[src/rtl/alu_arbiter.sv]
// Round-robin arbiter sharing one combinational ALU between two requesters.
// Optional ALU_ARB_DIVZ_EN: short-circuit divide-by-zero with a marked response.
module alu_arbiter #(
  parameter int N             = 20,
  parameter int MULDIV_CYCLES = 4
) (
  input  logic         clk,
  input  logic         rst_n,
  input  logic         req0_valid,
  output logic         req0_ready,
  input  logic [N-1:0] req0_a,
  input  logic [N-1:0] req0_b,
  input  logic [2:0]   req0_op,
  input  logic         req1_valid,
  output logic         req1_ready,
  input  logic [N-1:0] req1_a,
  input  logic [N-1:0] req1_b,
  input  logic [2:0]   req1_op,
  output logic [N-1:0] alu_a,
  output logic [N-1:0] alu_b,
  output logic [2:0]   alu_op,
  input  logic [N-1:0] alu_result,
  input  logic         alu_z,
  output logic         rsp_valid,
  input  logic         rsp_ready,
  output logic [N-1:0] rsp_result,
  output logic         rsp_z,
  output logic         rsp_id,
  output logic         rsp_divz
);

  localparam int CW = (MULDIV_CYCLES > 1) ? $clog2(MULDIV_CYCLES) : 1;

  typedef enum logic [1:0] {
    IDLE = 2'd0,
    EXEC = 2'd1,
    RESP = 2'd2
  } state_t;

  state_t        state_q, state_d;
  logic [CW-1:0] cnt_q, cnt_d;
  logic          rr_q, rr_d;
  logic [N-1:0]  alu_a_q, alu_a_d;
  logic [N-1:0]  alu_b_q, alu_b_d;
  logic [2:0]    alu_op_q, alu_op_d;
  logic          id_q, id_d;
  logic          dz_q, dz_d;
  logic          rsp_valid_q, rsp_valid_d;
  logic [N-1:0]  rsp_result_q, rsp_result_d;
  logic          rsp_z_q, rsp_z_d;
  logic          rsp_divz_q, rsp_divz_d;

  logic          gnt0, gnt1, hs;
  logic [N-1:0]  sel_a, sel_b;
  logic [2:0]    sel_op;
  logic          sel_md, divz_hit;

  // Pick a requester: rr_q=1 favours req1 when both are valid
  always_comb begin
    gnt1   = req1_valid && (!req0_valid || rr_q);
    gnt0   = req0_valid && !gnt1;
    sel_a  = gnt1 ? req1_a : req0_a;
    sel_b  = gnt1 ? req1_b : req0_b;
    sel_op = gnt1 ? req1_op : req0_op;
    sel_md = (sel_op == 3'b010) || (sel_op == 3'b011);
  end

`ifdef ALU_ARB_DIVZ_EN
  assign divz_hit = (sel_op == 3'b011) && (sel_b == '0);
`else
  assign divz_hit = 1'b0;
`endif

  assign req0_ready = (state_q == IDLE) && gnt0;
  assign req1_ready = (state_q == IDLE) && gnt1;
  assign hs         = req0_ready || req1_ready;

  // Next-state and datapath update for grant, wait and response
  always_comb begin
    state_d      = state_q;
    cnt_d        = cnt_q;
    rr_d         = rr_q;
    alu_a_d      = alu_a_q;
    alu_b_d      = alu_b_q;
    alu_op_d     = alu_op_q;
    id_d         = id_q;
    dz_d         = dz_q;
    rsp_valid_d  = rsp_valid_q;
    rsp_result_d = rsp_result_q;
    rsp_z_d      = rsp_z_q;
    rsp_divz_d   = rsp_divz_q;
    unique case (state_q)
      IDLE: begin
        if (hs) begin
          alu_a_d  = sel_a;
          alu_b_d  = sel_b;
          alu_op_d = sel_op;
          id_d     = gnt1;
          rr_d     = !gnt1;
          dz_d     = divz_hit;
          if (sel_md && !divz_hit)
            cnt_d = CW'(MULDIV_CYCLES - 1);
          else
            cnt_d = '0;
          state_d  = EXEC;
        end
      end
      EXEC: begin
        if (cnt_q != '0) begin
          cnt_d = cnt_q - CW'(1);
        end else begin
          rsp_result_d = dz_q ? '1 : alu_result;
          rsp_z_d      = alu_z && !dz_q;
          rsp_divz_d   = dz_q;
          rsp_valid_d  = 1'b1;
          state_d      = RESP;
        end
      end
      RESP: begin
        if (rsp_ready) begin
          rsp_valid_d = 1'b0;
          state_d     = IDLE;
        end
      end
      default: state_d = IDLE;
    endcase
  end

  // State registers; reset drops any op in flight
  always_ff @(posedge clk or negedge rst_n) begin
    if (!rst_n) begin
      state_q      <= IDLE;
      cnt_q        <= '0;
      rr_q         <= 1'b0;
      alu_a_q      <= '0;
      alu_b_q      <= '0;
      alu_op_q     <= '0;
      id_q         <= 1'b0;
      dz_q         <= 1'b0;
      rsp_valid_q  <= 1'b0;
      rsp_result_q <= '0;
      rsp_z_q      <= 1'b0;
      rsp_divz_q   <= 1'b0;
    end else begin
      state_q      <= state_d;
      cnt_q        <= cnt_d;
      rr_q         <= rr_d;
      alu_a_q      <= alu_a_d;
      alu_b_q      <= alu_b_d;
      alu_op_q     <= alu_op_d;
      id_q         <= id_d;
      dz_q         <= dz_d;
      rsp_valid_q  <= rsp_valid_d;
      rsp_result_q <= rsp_result_d;
      rsp_z_q      <= rsp_z_d;
      rsp_divz_q   <= rsp_divz_d;
    end
  end

  assign alu_a      = alu_a_q;
  assign alu_b      = alu_b_q;
  assign alu_op     = alu_op_q;
  assign rsp_valid  = rsp_valid_q;
  assign rsp_result = rsp_result_q;
  assign rsp_z      = rsp_z_q;
  assign rsp_id     = id_q;
  assign rsp_divz   = rsp_divz_q;

endmodule

[config.mk]
export PLATFORM = ihp-sg13g2
export DESIGN_NAME = alu_arbiter
export DESIGN_NICKNAME = d
export VERILOG_FILES = /design/src/rtl/alu_arbiter.sv
export SDC_FILE = /design/constraint.sdc
export NUM_CORES = 1
export LEC_CHECK = 0
export BUFFER_PORTS_ARGS = -buffer_cell sg13g2_buf_4
export CAP_MARGIN = 10
export CELL_PAD_IN_SITES_DETAIL_PLACEMENT = 1
export CELL_PAD_IN_SITES_GLOBAL_PLACEMENT = 2
export CORE_UTILIZATION = 31
export CTS_BUF_LIST = sg13g2_buf_8
export DETAILED_ROUTE_END_ITERATION = 10
export PLACE_DENSITY_LB_ADDON = 0.05
export SETUP_SLACK_MARGIN = 0.3
export SLEW_MARGIN = 5
export SYNTH_ARGS = -nofsm -noshare
export SYNTH_HDL_FRONTEND = slang
export SYNTH_SLANG_ARGS = --single-unit
[constraint.sdc]
create_clock -name clk -period 1.3 [get_ports clk]
set_input_delay 0.13 -clock clk [delete_from_list [all_inputs] [get_ports clk]]
set_output_delay 0.13 -clock clk [all_outputs]
set_load 0.03 [all_outputs]
Word level (Yosys, flattened, before mapping)
Index checks and enable logic that the tools add are counted.
{"block": "totals", "register_bits": 71, "latch_bits": 0, "ramBits": 0, "romBits": 0, "in_bits": 112, "word_cells": 52, "memories": 0}
{"block": "classes", "addsub": 1, "mul": 0, "n_div": 0, "n_lt_le_gt_ge": 0, "eq_ne": 8, "n_shift": 0, "n_mux": 14, "bitwise": 1, "reduce_logical": 18}
{"operator": "$mux 20", "n": 2}
{"operator": "$mux 2", "n": 6}
{"operator": "$reduce_and 3->1", "n": 3}
{"operator": "$ne 2x2->1 const B", "n": 4}
{"operator": "$eq 3x2->1 const B", "n": 2}
{"operator": "$pmux 2 s3", "n": 1}
{"operator": "$reduce_bool 2->1", "n": 3}
{"operator": "$logic_and 1x1->1", "n": 4}
{"operator": "$pmux 2 s2", "n": 1}
{"operator": "$reduce_and 2->1", "n": 2}
{"operator": "$logic_or 1x1->1", "n": 3}
{"operator": "$mux 3", "n": 1}
{"operator": "$eq 2x1->1 const B", "n": 1}
{"operator": "$eq 2x2->1 const B", "n": 1}
{"operator": "$logic_not 1->1", "n": 2}
{"operator": "$logic_not 2->1", "n": 1}
{"operator": "$mux 1", "n": 2}
{"operator": "$pmux 1 s2", "n": 1}
{"operator": "$sub 2x1->2 const B", "n": 1}
{"operator": "$not 1->1", "n": 1}

Depth between registers and ports, before layout
Gate-level depths: netlist (run 1).
{"block": "logic_depth", "word_depth": 9, "depth_mapped": 6, "mapped_depth_nobuf": 4}

Worst setup path before layout (run 1)
Ideal clock, no wire load.
{"block": "synth_path", "kind": "reg2reg", "from": "register state_q[1]", "to": "register alu_a_q[0] (netlist: alu_a[0])", "arrival_ps": 806, "slack_ps": 371, "path_stages_with_launch": 5, "path_buffers": 1, "period_less_slack_ps": 929, "path_cell_list": "dfrbpq_1 or2_1 nor2_2 buf_8 mux2_1"}
{"block": "synth_between", "elab_chain_len": 4}
{"element": "start: declaration", "line": "40", "rtl": "state_t state_q, state_d;"}
{"element": "start signal: assignment", "line": "145", "rtl": "state_q <= state_d;"}
{"element": "$logic_not 2->1 (*)", "line": "74, 75, 92"}
{"element": "$logic_and 1x1->1 (on tied branches)", "line": "74, 75"}
{"element": "$logic_or 1x1->1", "line": "76", "rtl": "assign hs = req0_ready || req1_ready;"}
{"element": "$reduce_and 2->1 (no line) (*)"}
{"element": "end signal: assignment", "line": "148", "rtl": "alu_a_q <= alu_a_d;"}
{"element": "end: declaration", "line": "43", "rtl": "logic [N-1:0] alu_a_q, alu_a_d;"}
Every way passes the cells marked *; elsewhere a longest branch is shown, timed or not.
A chain may end at the register's enable or synchronous reset.

Worst setup path after layout (run 1)
{"block": "layout_path", "from": "register state_q[0]", "to": "output req1_ready"}
{"block": "layout_between", "elab_chain_len": 2}
{"element": "$logic_not 2->1", "line": "75", "rtl": "assign req1_ready = (state_q == IDLE) && gnt1;"}
{"element": "$logic_and 1x1->1", "line": "75"}
{"element": "end: declaration", "line": "15", "rtl": "output logic req1_ready,"}
No other way between the ends.

==> impl_metrics.csv, run 1 <==
group,metric,value,unit
flow_run,max-cap-violations,0,
power_and_ir_drop,ir_drop,8.58,mV
routing,via_per_inst,5.12,
timing,tightest_slew,0.241,ns
cts,clk_path_buf_depth,2,
final_layout,syn2layout_area_growth,59.9,%
final_layout,final_nets,605,
power_and_ir_drop,p_comb_share,41.5,%
placed_design,io_buffer_count,179,
cts,root_buffer,"buf_8",
placed_design,routabilityCongestion,0.542,
global_routing,grt_max_degree,17,
min_path,hold_path_class,"in2reg",
floorplan,fp.dieH,172,um
routing,wl_per_cell,30.0,um
timing,drv_fanout,1,
timing,max_slew_margin,90.4,%
timing,hold_violations,0,
outcome,outcome,"finished, violations left",
final_layout,fillers,1176,
timing,skew,0.00778,ns
worst_setup_path,required,1.17,ns
cts,clk_latency,0.23,ns
timing,setup_ws,0.257,ns
routing,via_count,2559,
yosys,synthMuxAreaShare,24.2,%
cts,cts_hold_buf,0,
global_routing,grt.overflow.total,0,
power_and_ir_drop,internal_power,7910,uW
yosys,synth_seq_cells,71,
worst_setup_path,endpoint_kind,"output pin",
floorplan,n_tap_cell,0,
cts,numClockSinks,71,
yosys,synthSimpleGateAreaFrac,3.56,%
worst_setup_path,cp.arrival,0.91,ns
outcome,violations,"fanout limit",
yosys,synth_comb_area_leader,"multiplexers",
final_layout,num_antenna_cells,0,
routing,drt-total-wl,15000,um
timing,rsz0062_at_grt,"yes",
cts,cts_tree,"built",
timing,clock.fmax,959,MHz
timing,period_share,80.2,%
yosys,synth-seq-area-share,59.4,%
placed_design,dpl_cell_area,8470,um2
worst_setup_path,crit_fanout,7,
worst_setup_path,cp-start-kind,"register",
final_layout,stdcell_area,9370,um2
global_routing,grt_pass1_vias,3017,
timing,whs,0.0718,ns
final_layout,utilization,50.4,%
timing,setup_viol,0,
worst_setup_path,crit_type,"reg2out",
yosys,postSynthCellCount,247,
floorplan,dieWidth,172,um
power_and_ir_drop,clockPowerShare,14.4,%
routing,ant_nets,0,
power_and_ir_drop,pwr-share-seq,44.1,%
final_layout,layout_common_cells,"181 x buf_4, 78 x mux2_1, 69 x dfrbpq_1, 34 x buf_1, 29 x inv_1",
timing,fin_crit,1.04,ns
cts,clk_pin_slew,0.03,ns
power_and_ir_drop,p_per_area,1170,nW/um2
yosys,synth_xor_area_share,0,%
routing,drt_iter0_drc,64,
power_and_ir_drop,p_sw,3080,uW
routing,drt_first_pass_iters,4,
yosys,syn_avg_cell_area,23.7,um2
global_routing,antenna_found_initial,0,
power_and_ir_drop,power_leakage,0.627,uW
cts,htree_levels,4,
global_routing,grt_usage,6.89,%
cts,cts-buffers-inserted,17,
timing,slew_viol_final,0,
yosys,synth-compound-area-share,6.96,%
routing,drc,0,
floorplan,start_util,31.5,%
timing,fin_setup_tns,0,ns
yosys,synth.distinct_cells,22,
floorplan,coreArea,18600,um2
final_layout,layout-drive-gt1-share,46.4,%
floorplan,num_rows,36,
final_layout,mostFrequentLayoutCell,"buf_4",
placed_design,dp_hpwl,12200,um
yosys,synth_warnings,1,
yosys,syn_nets,359,
global_routing,grt_pass1_wl,22000,um
floorplan,num_io_pins,181,
yosys,synthesis.area,5860,um2
power_and_ir_drop,sw_frac_of_total,28.0,%
placed_design,place_ws,0.131,ns
floorplan,die_area,29800,um2
-- metal layers --
metal	share of wire, %	routed length [um]	GRT usage (%)
Metal2	57	8520	17.4
Metal3	43	6430	10.9
Metal4	0.18	27	0
Metal5	0	0	0
-- per-stage QoR --
stage / total power, uW / instances
after global routing: 11600 / 500
after CTS: 10900 / 489
final: 11000 / 500
after detailed placement: 9040 / 444
after global placement: 8990 / 444
after floorplan: 7270 / 247
-- synth_stat cells --
library cell | count | area share [%]
mux2_1 | 78 | 24
dfrbpq_1 | 71 | 59
o21ai_1 | 23 | 3.6
inv_1 | 20 | 1.9
a22oi_1 | 15 | 2.8
buf_8 | 7 | 2.8
nand2b_1 | 6 | 0.93
a21oi_1 | 4 | 0.62
nor2_1 | 4 | 0.50
buf_4 | 3 | 0.74
buf_2 | 2 | 0.31
nand2_1 | 2 | 0.25
nand2_2 | 2 | 0.37
or2_1 | 2 | 0.31
and2_1 | 1 | 0.15
and3_1 | 1 | 0.22
buf_1 | 1 | 0.12
nor2_2 | 1 | 0.19
nor2b_2 | 1 | 0.22
nor3_1 | 1 | 0.15
nor3_2 | 1 | 0.28
tielo | 1 | 0.12
-- kinds of logic after synthesis --
kind of cell,count (synthesis)
other,1
DFF,71
AOI/OAI and AO/OA,42
and+or+nand+nor,22
buffers and inverters,33
muxes,78
-- power groups by stage --
stage	Sequential (uW)	Clock, uW	Combinational, uW
CTS	4870	1630	4420
floorplan	5710	0	1560
detailed placement	4890	0	4150
global route	4950	1720	4890
finish	4850	1580	4560
global placement	4860	0	4130
-- worst paths after layout --
check,start,to,slack [ns],cells after the start
worst min-delay path,rsp_ready,state_q[1]$_DFFE_PN0P_,0.07,2
worst min register to register,alu_op[2]$_DFFE_PN0P_,alu_op[2]$_DFFE_PN0P_,0.29,2
worst max-delay path,state_q[0]$_DFFE_PN0P_,req1_ready,0.26,4
min in group asynchronous,rst_n,rsp_result[16]$_DFFE_PN0P_,0.10,1
max in group asynchronous,rst_n,rsp_result[7]$_DFFE_PN0P_,0.75,3
worst max register to register,state_q[0]$_DFFE_PN0P_,alu_b[8]$_DFFE_PN0P_,0.26,6
-- worst max-delay path, stage by stage, from the launching register on --
cell and delay [ns]:
dfrbpq_2 0.19, nor2_2 0.09, and3_2 0.17, buf_4 0.12
buf_4 0.11
-- cell type report --
| class | count | area [um2] | area share [%] |
|---|---|---|---|
| clock buffer | 17 | 401 | 4.28 |
| multi-input combinational | 142 | 2040 | 21.7 |
| inverter | 20 | 109 | 1.16 |
| sequential | 71 | 3480 | 37.1 |
| clock inverter | 9 | 49.0 | 0.523 |
| tie | 1 | 7.26 | 0.0774 |
| timing repair buffer | 240 | 3290 | 35.1 |
-- flip-flops by register name (all words and copies together), names as in the netlist --
signal      flops
alu_a          20
alu_b          20
rsp_result     20
alu_op          3
cnt_q           2
state_q         2
rr_q            1
rsp_id          1
rsp_valid       1
rsp_z           1
-- timing repair --
action / 4_1_cts / 5_1_grt
setup buffers: 19 / 11
resized for setup: 27 / 9
setup endpoints to repair: 59 / 64
pin swaps: 5 / 6
No activity file was read; power rests on OpenSTA's default activity.
==> inputs of run 2 (changes only) <==
--- a/config.mk
+++ b/config.mk
@@ -9,7 +9,7 @@
 export CAP_MARGIN = 10
 export CELL_PAD_IN_SITES_DETAIL_PLACEMENT = 1
 export CELL_PAD_IN_SITES_GLOBAL_PLACEMENT = 2
-export CORE_UTILIZATION = 31
+export CORE_UTILIZATION = 28
 export CTS_BUF_LIST = sg13g2_buf_8
 export DETAILED_ROUTE_END_ITERATION = 10
 export PLACE_DENSITY_LB_ADDON = 0.05
==> constraint.sdc (replaced) <==
create_clock -name clk -period 0.9 [get_ports clk]
set_input_delay 0.09 -clock clk [delete_from_list [all_inputs] [get_ports clk]]
set_output_delay 0.09 -clock clk [all_outputs]
set_load 0.03 [all_outputs]
==> impl_metrics.csv, run 2 (synthesized netlist as in run 1, its figures left out) <==
group,metric,value,unit
outcome,outcome,"finished, violations left",
outcome,violations,"fanout limit, setup timing",
routing,drt-total-wl,16700,um
routing,via_count,2826,
floorplan,dieWidth,180,um
final_layout,layout_common_cells,"114 x buf_4, 104 x buf_8, 86 x buf_1, 78 x mux2_1, 66 x dfrbpq_2",
worst_setup_path,crit_path_start,"rr_q$_DFFE_PN0P_",
timing,whs,0.0290,ns
cts,htree_levels,4,
global_routing,grt_max_degree,17,
floorplan,num_io_pins,181,
final_layout,fillers,1216,
timing,drv_fanout,1,
final_layout,num_antenna_cells,0,
floorplan,num_rows,37,
timing,skew,0.00894,ns
worst_setup_path,crit_family,"buffers and inverters",
worst_setup_path,cp_slowest_cell,"dfrbpq_1",
floorplan,fp.dieH,180,um
cts,numClockSinks,71,
timing,hold_violations,0,
power_and_ir_drop,power_leakage,0.646,uW
timing,fin_crit,1.07,ns
timing,slew_viol_final,0,
power_and_ir_drop,p_total,19400,uW
worst_setup_path,crit_top_cell,"buf_1",
floorplan,die_area,32300,um2
routing,drc,0,
timing,clock.fmax,935,MHz
routing,ant_nets,0,
final_layout,utilization,56.1,%
cts,clk_pin_slew,0.03,ns
global_routing,grt_pass1_wl,23900,um
global_routing,grt_pass1_vias,3324,
final_layout,final_nets,682,
timing,period_share,119,%
cts,root_buffer,"buf_8",
min_path,hp-start,"rsp_ready",
worst_setup_path,cp.arrival,1.18,ns
cts,clk_latency,0.23,ns
final_layout,syn2layout_area_growth,92.7,%
cts,clk_path_buf_depth,2,
cts,cts_hold_buf,0,
global_routing,grt.overflow.total,0,
worst_setup_path,path_cells,"buf_2 -> buf_1 -> buf_1 -> buf_1 -> buf_1 -> buf_1 -> buf_1 -> buf_2 -> buf_2 -> buf_2 -> a21oi_2 -> a21oi_2",
worst_setup_path,cp-start-kind,"register",
floorplan,n_tap_cell,0,
routing,wl_per_cell,29.0,um
routing,via_per_inst,4.90,
placed_design,io_buffer_count,179,
worst_setup_path,required,1.01,ns
timing,tightest_slew,0.130,ns
timing,setup_viol,70,
power_and_ir_drop,ir_drop,32.9,mV
routing,drt_first_pass_iters,4,
placed_design,dp_hpwl,12700,um
placed_design,routabilityCongestion,0.573,
worst_setup_path,crit_fanout,2,
worst_setup_path,slowest_delay,0.18,ns
timing,max_slew_margin,94.8,%
floorplan,start_util,29.1,%
timing,setup_ws,-0.169,ns
routing,drt_iter0_drc,86,
worst_setup_path,crit_type,"reg2reg",
min_path,hold_path_class,"in2reg",
global_routing,grt_usage,6.77,%
cts,cts_tree,"built",
power_and_ir_drop,p_per_area,1720,nW/um2
final_layout,layout-drive-gt1-share,56.2,%
floorplan,coreArea,20100,um2
worst_setup_path,endpoint_kind,"register",
timing,rsz0062_at_grt,"yes",
cts,cts-buffers-inserted,17,
worst_setup_path,path_buf_inv,10,
flow_run,max-cap-violations,0,
global_routing,antenna_found_initial,0,
worst_setup_path,r2r-start,"rr_q$_DFFE_PN0P_",
final_layout,mostFrequentLayoutCell,"buf_4",
==> run 2: changes by cell type in the layout (fill, tap and decap cells not counted) <==
cell      change
nor2_2        -1
buf_4        -67
a21oi_2       +4
dfrbpq_1     -64
dfrbpq_2     +64
nor2_1        +1
buf_1        +52
a21oi_1       -4
buf_16       +11
buf_8        +79
buf_2         +2
==> run 2: cell type report <==
cell class              count  area, um2  area share, %
clock inverters             9       49.0          0.434
repair buffers            317       5070           44.9
tie cells                   1       7.26         0.0643
flip-flops and latches     71       3600           31.9
inverters                  20        109          0.964
clock buffers              17        401           3.55
multi-input cells         142       2050           18.2
==> run 2: stage by stage <==
step	setup slack (ns)	instances	instance area [um2]	setup TNS [ns]
2_1_floorplan	-0.00565	247	5900	-0.118
3_3_place_gp	-0.00686	465	8860	-0.0383
3_5_place_dp	-0.0293	465	8860	-0.182
4_1_cts	-0.117	554	10700	-3.57
5_1_grt	-0.243	577	11300	-9.42
6_report	-0.169	577	11300	-5.02
==> run 2: what timing repair did <==
item,in CTS,in global routing
pin swaps,4,13
setup buffers,63,23
resized for setup,160,34
gates cloned,0,0
endpoints found under the setup margin,139,138
==> run 2: worst paths after layout <==
check	endpoint	cells after the start	slack (ns)
min	state_q[1]$_DFFE_PN0P_	2	0.03
min in group asynchronous	alu_a[14]$_DFFE_PN0P_	1	0.06
max	rr_q$_DFFE_PN0P_	12	-0.17
max reg2reg	rr_q$_DFFE_PN0P_	12	-0.17
min reg2reg	alu_a[17]$_DFFE_PN0P_	2	0.31
max in group asynchronous	rsp_result[7]$_DFFE_PN0P_	3	0.49
==> run 2: worst register-to-register path, delay by kind of cell (launching register included) <==
family,cells,stage delay [ns]
buffers and inverters,10,0.68
DFF,1,0.18
AOI/OAI and AO/OA,2,0.11
==> run 2: routing by layer <==
layer   vias to the layer above  track usage, %  wire length [um]
Metal5                        -               0                 0
Metal4                        0               0                14
Metal1                     1581               -                 -
Metal3                        4            11.2              7310
Metal2                     1241            16.4              9390
==> run 2: power by group <==
| part | switching (uW) | internal (uW) |
|---|---|---|
| clock network | 901 | 1400 |
| logic | 3460 | 6130 |
| registers | 773 | 6730 |
| total | 5140 | 14300 |
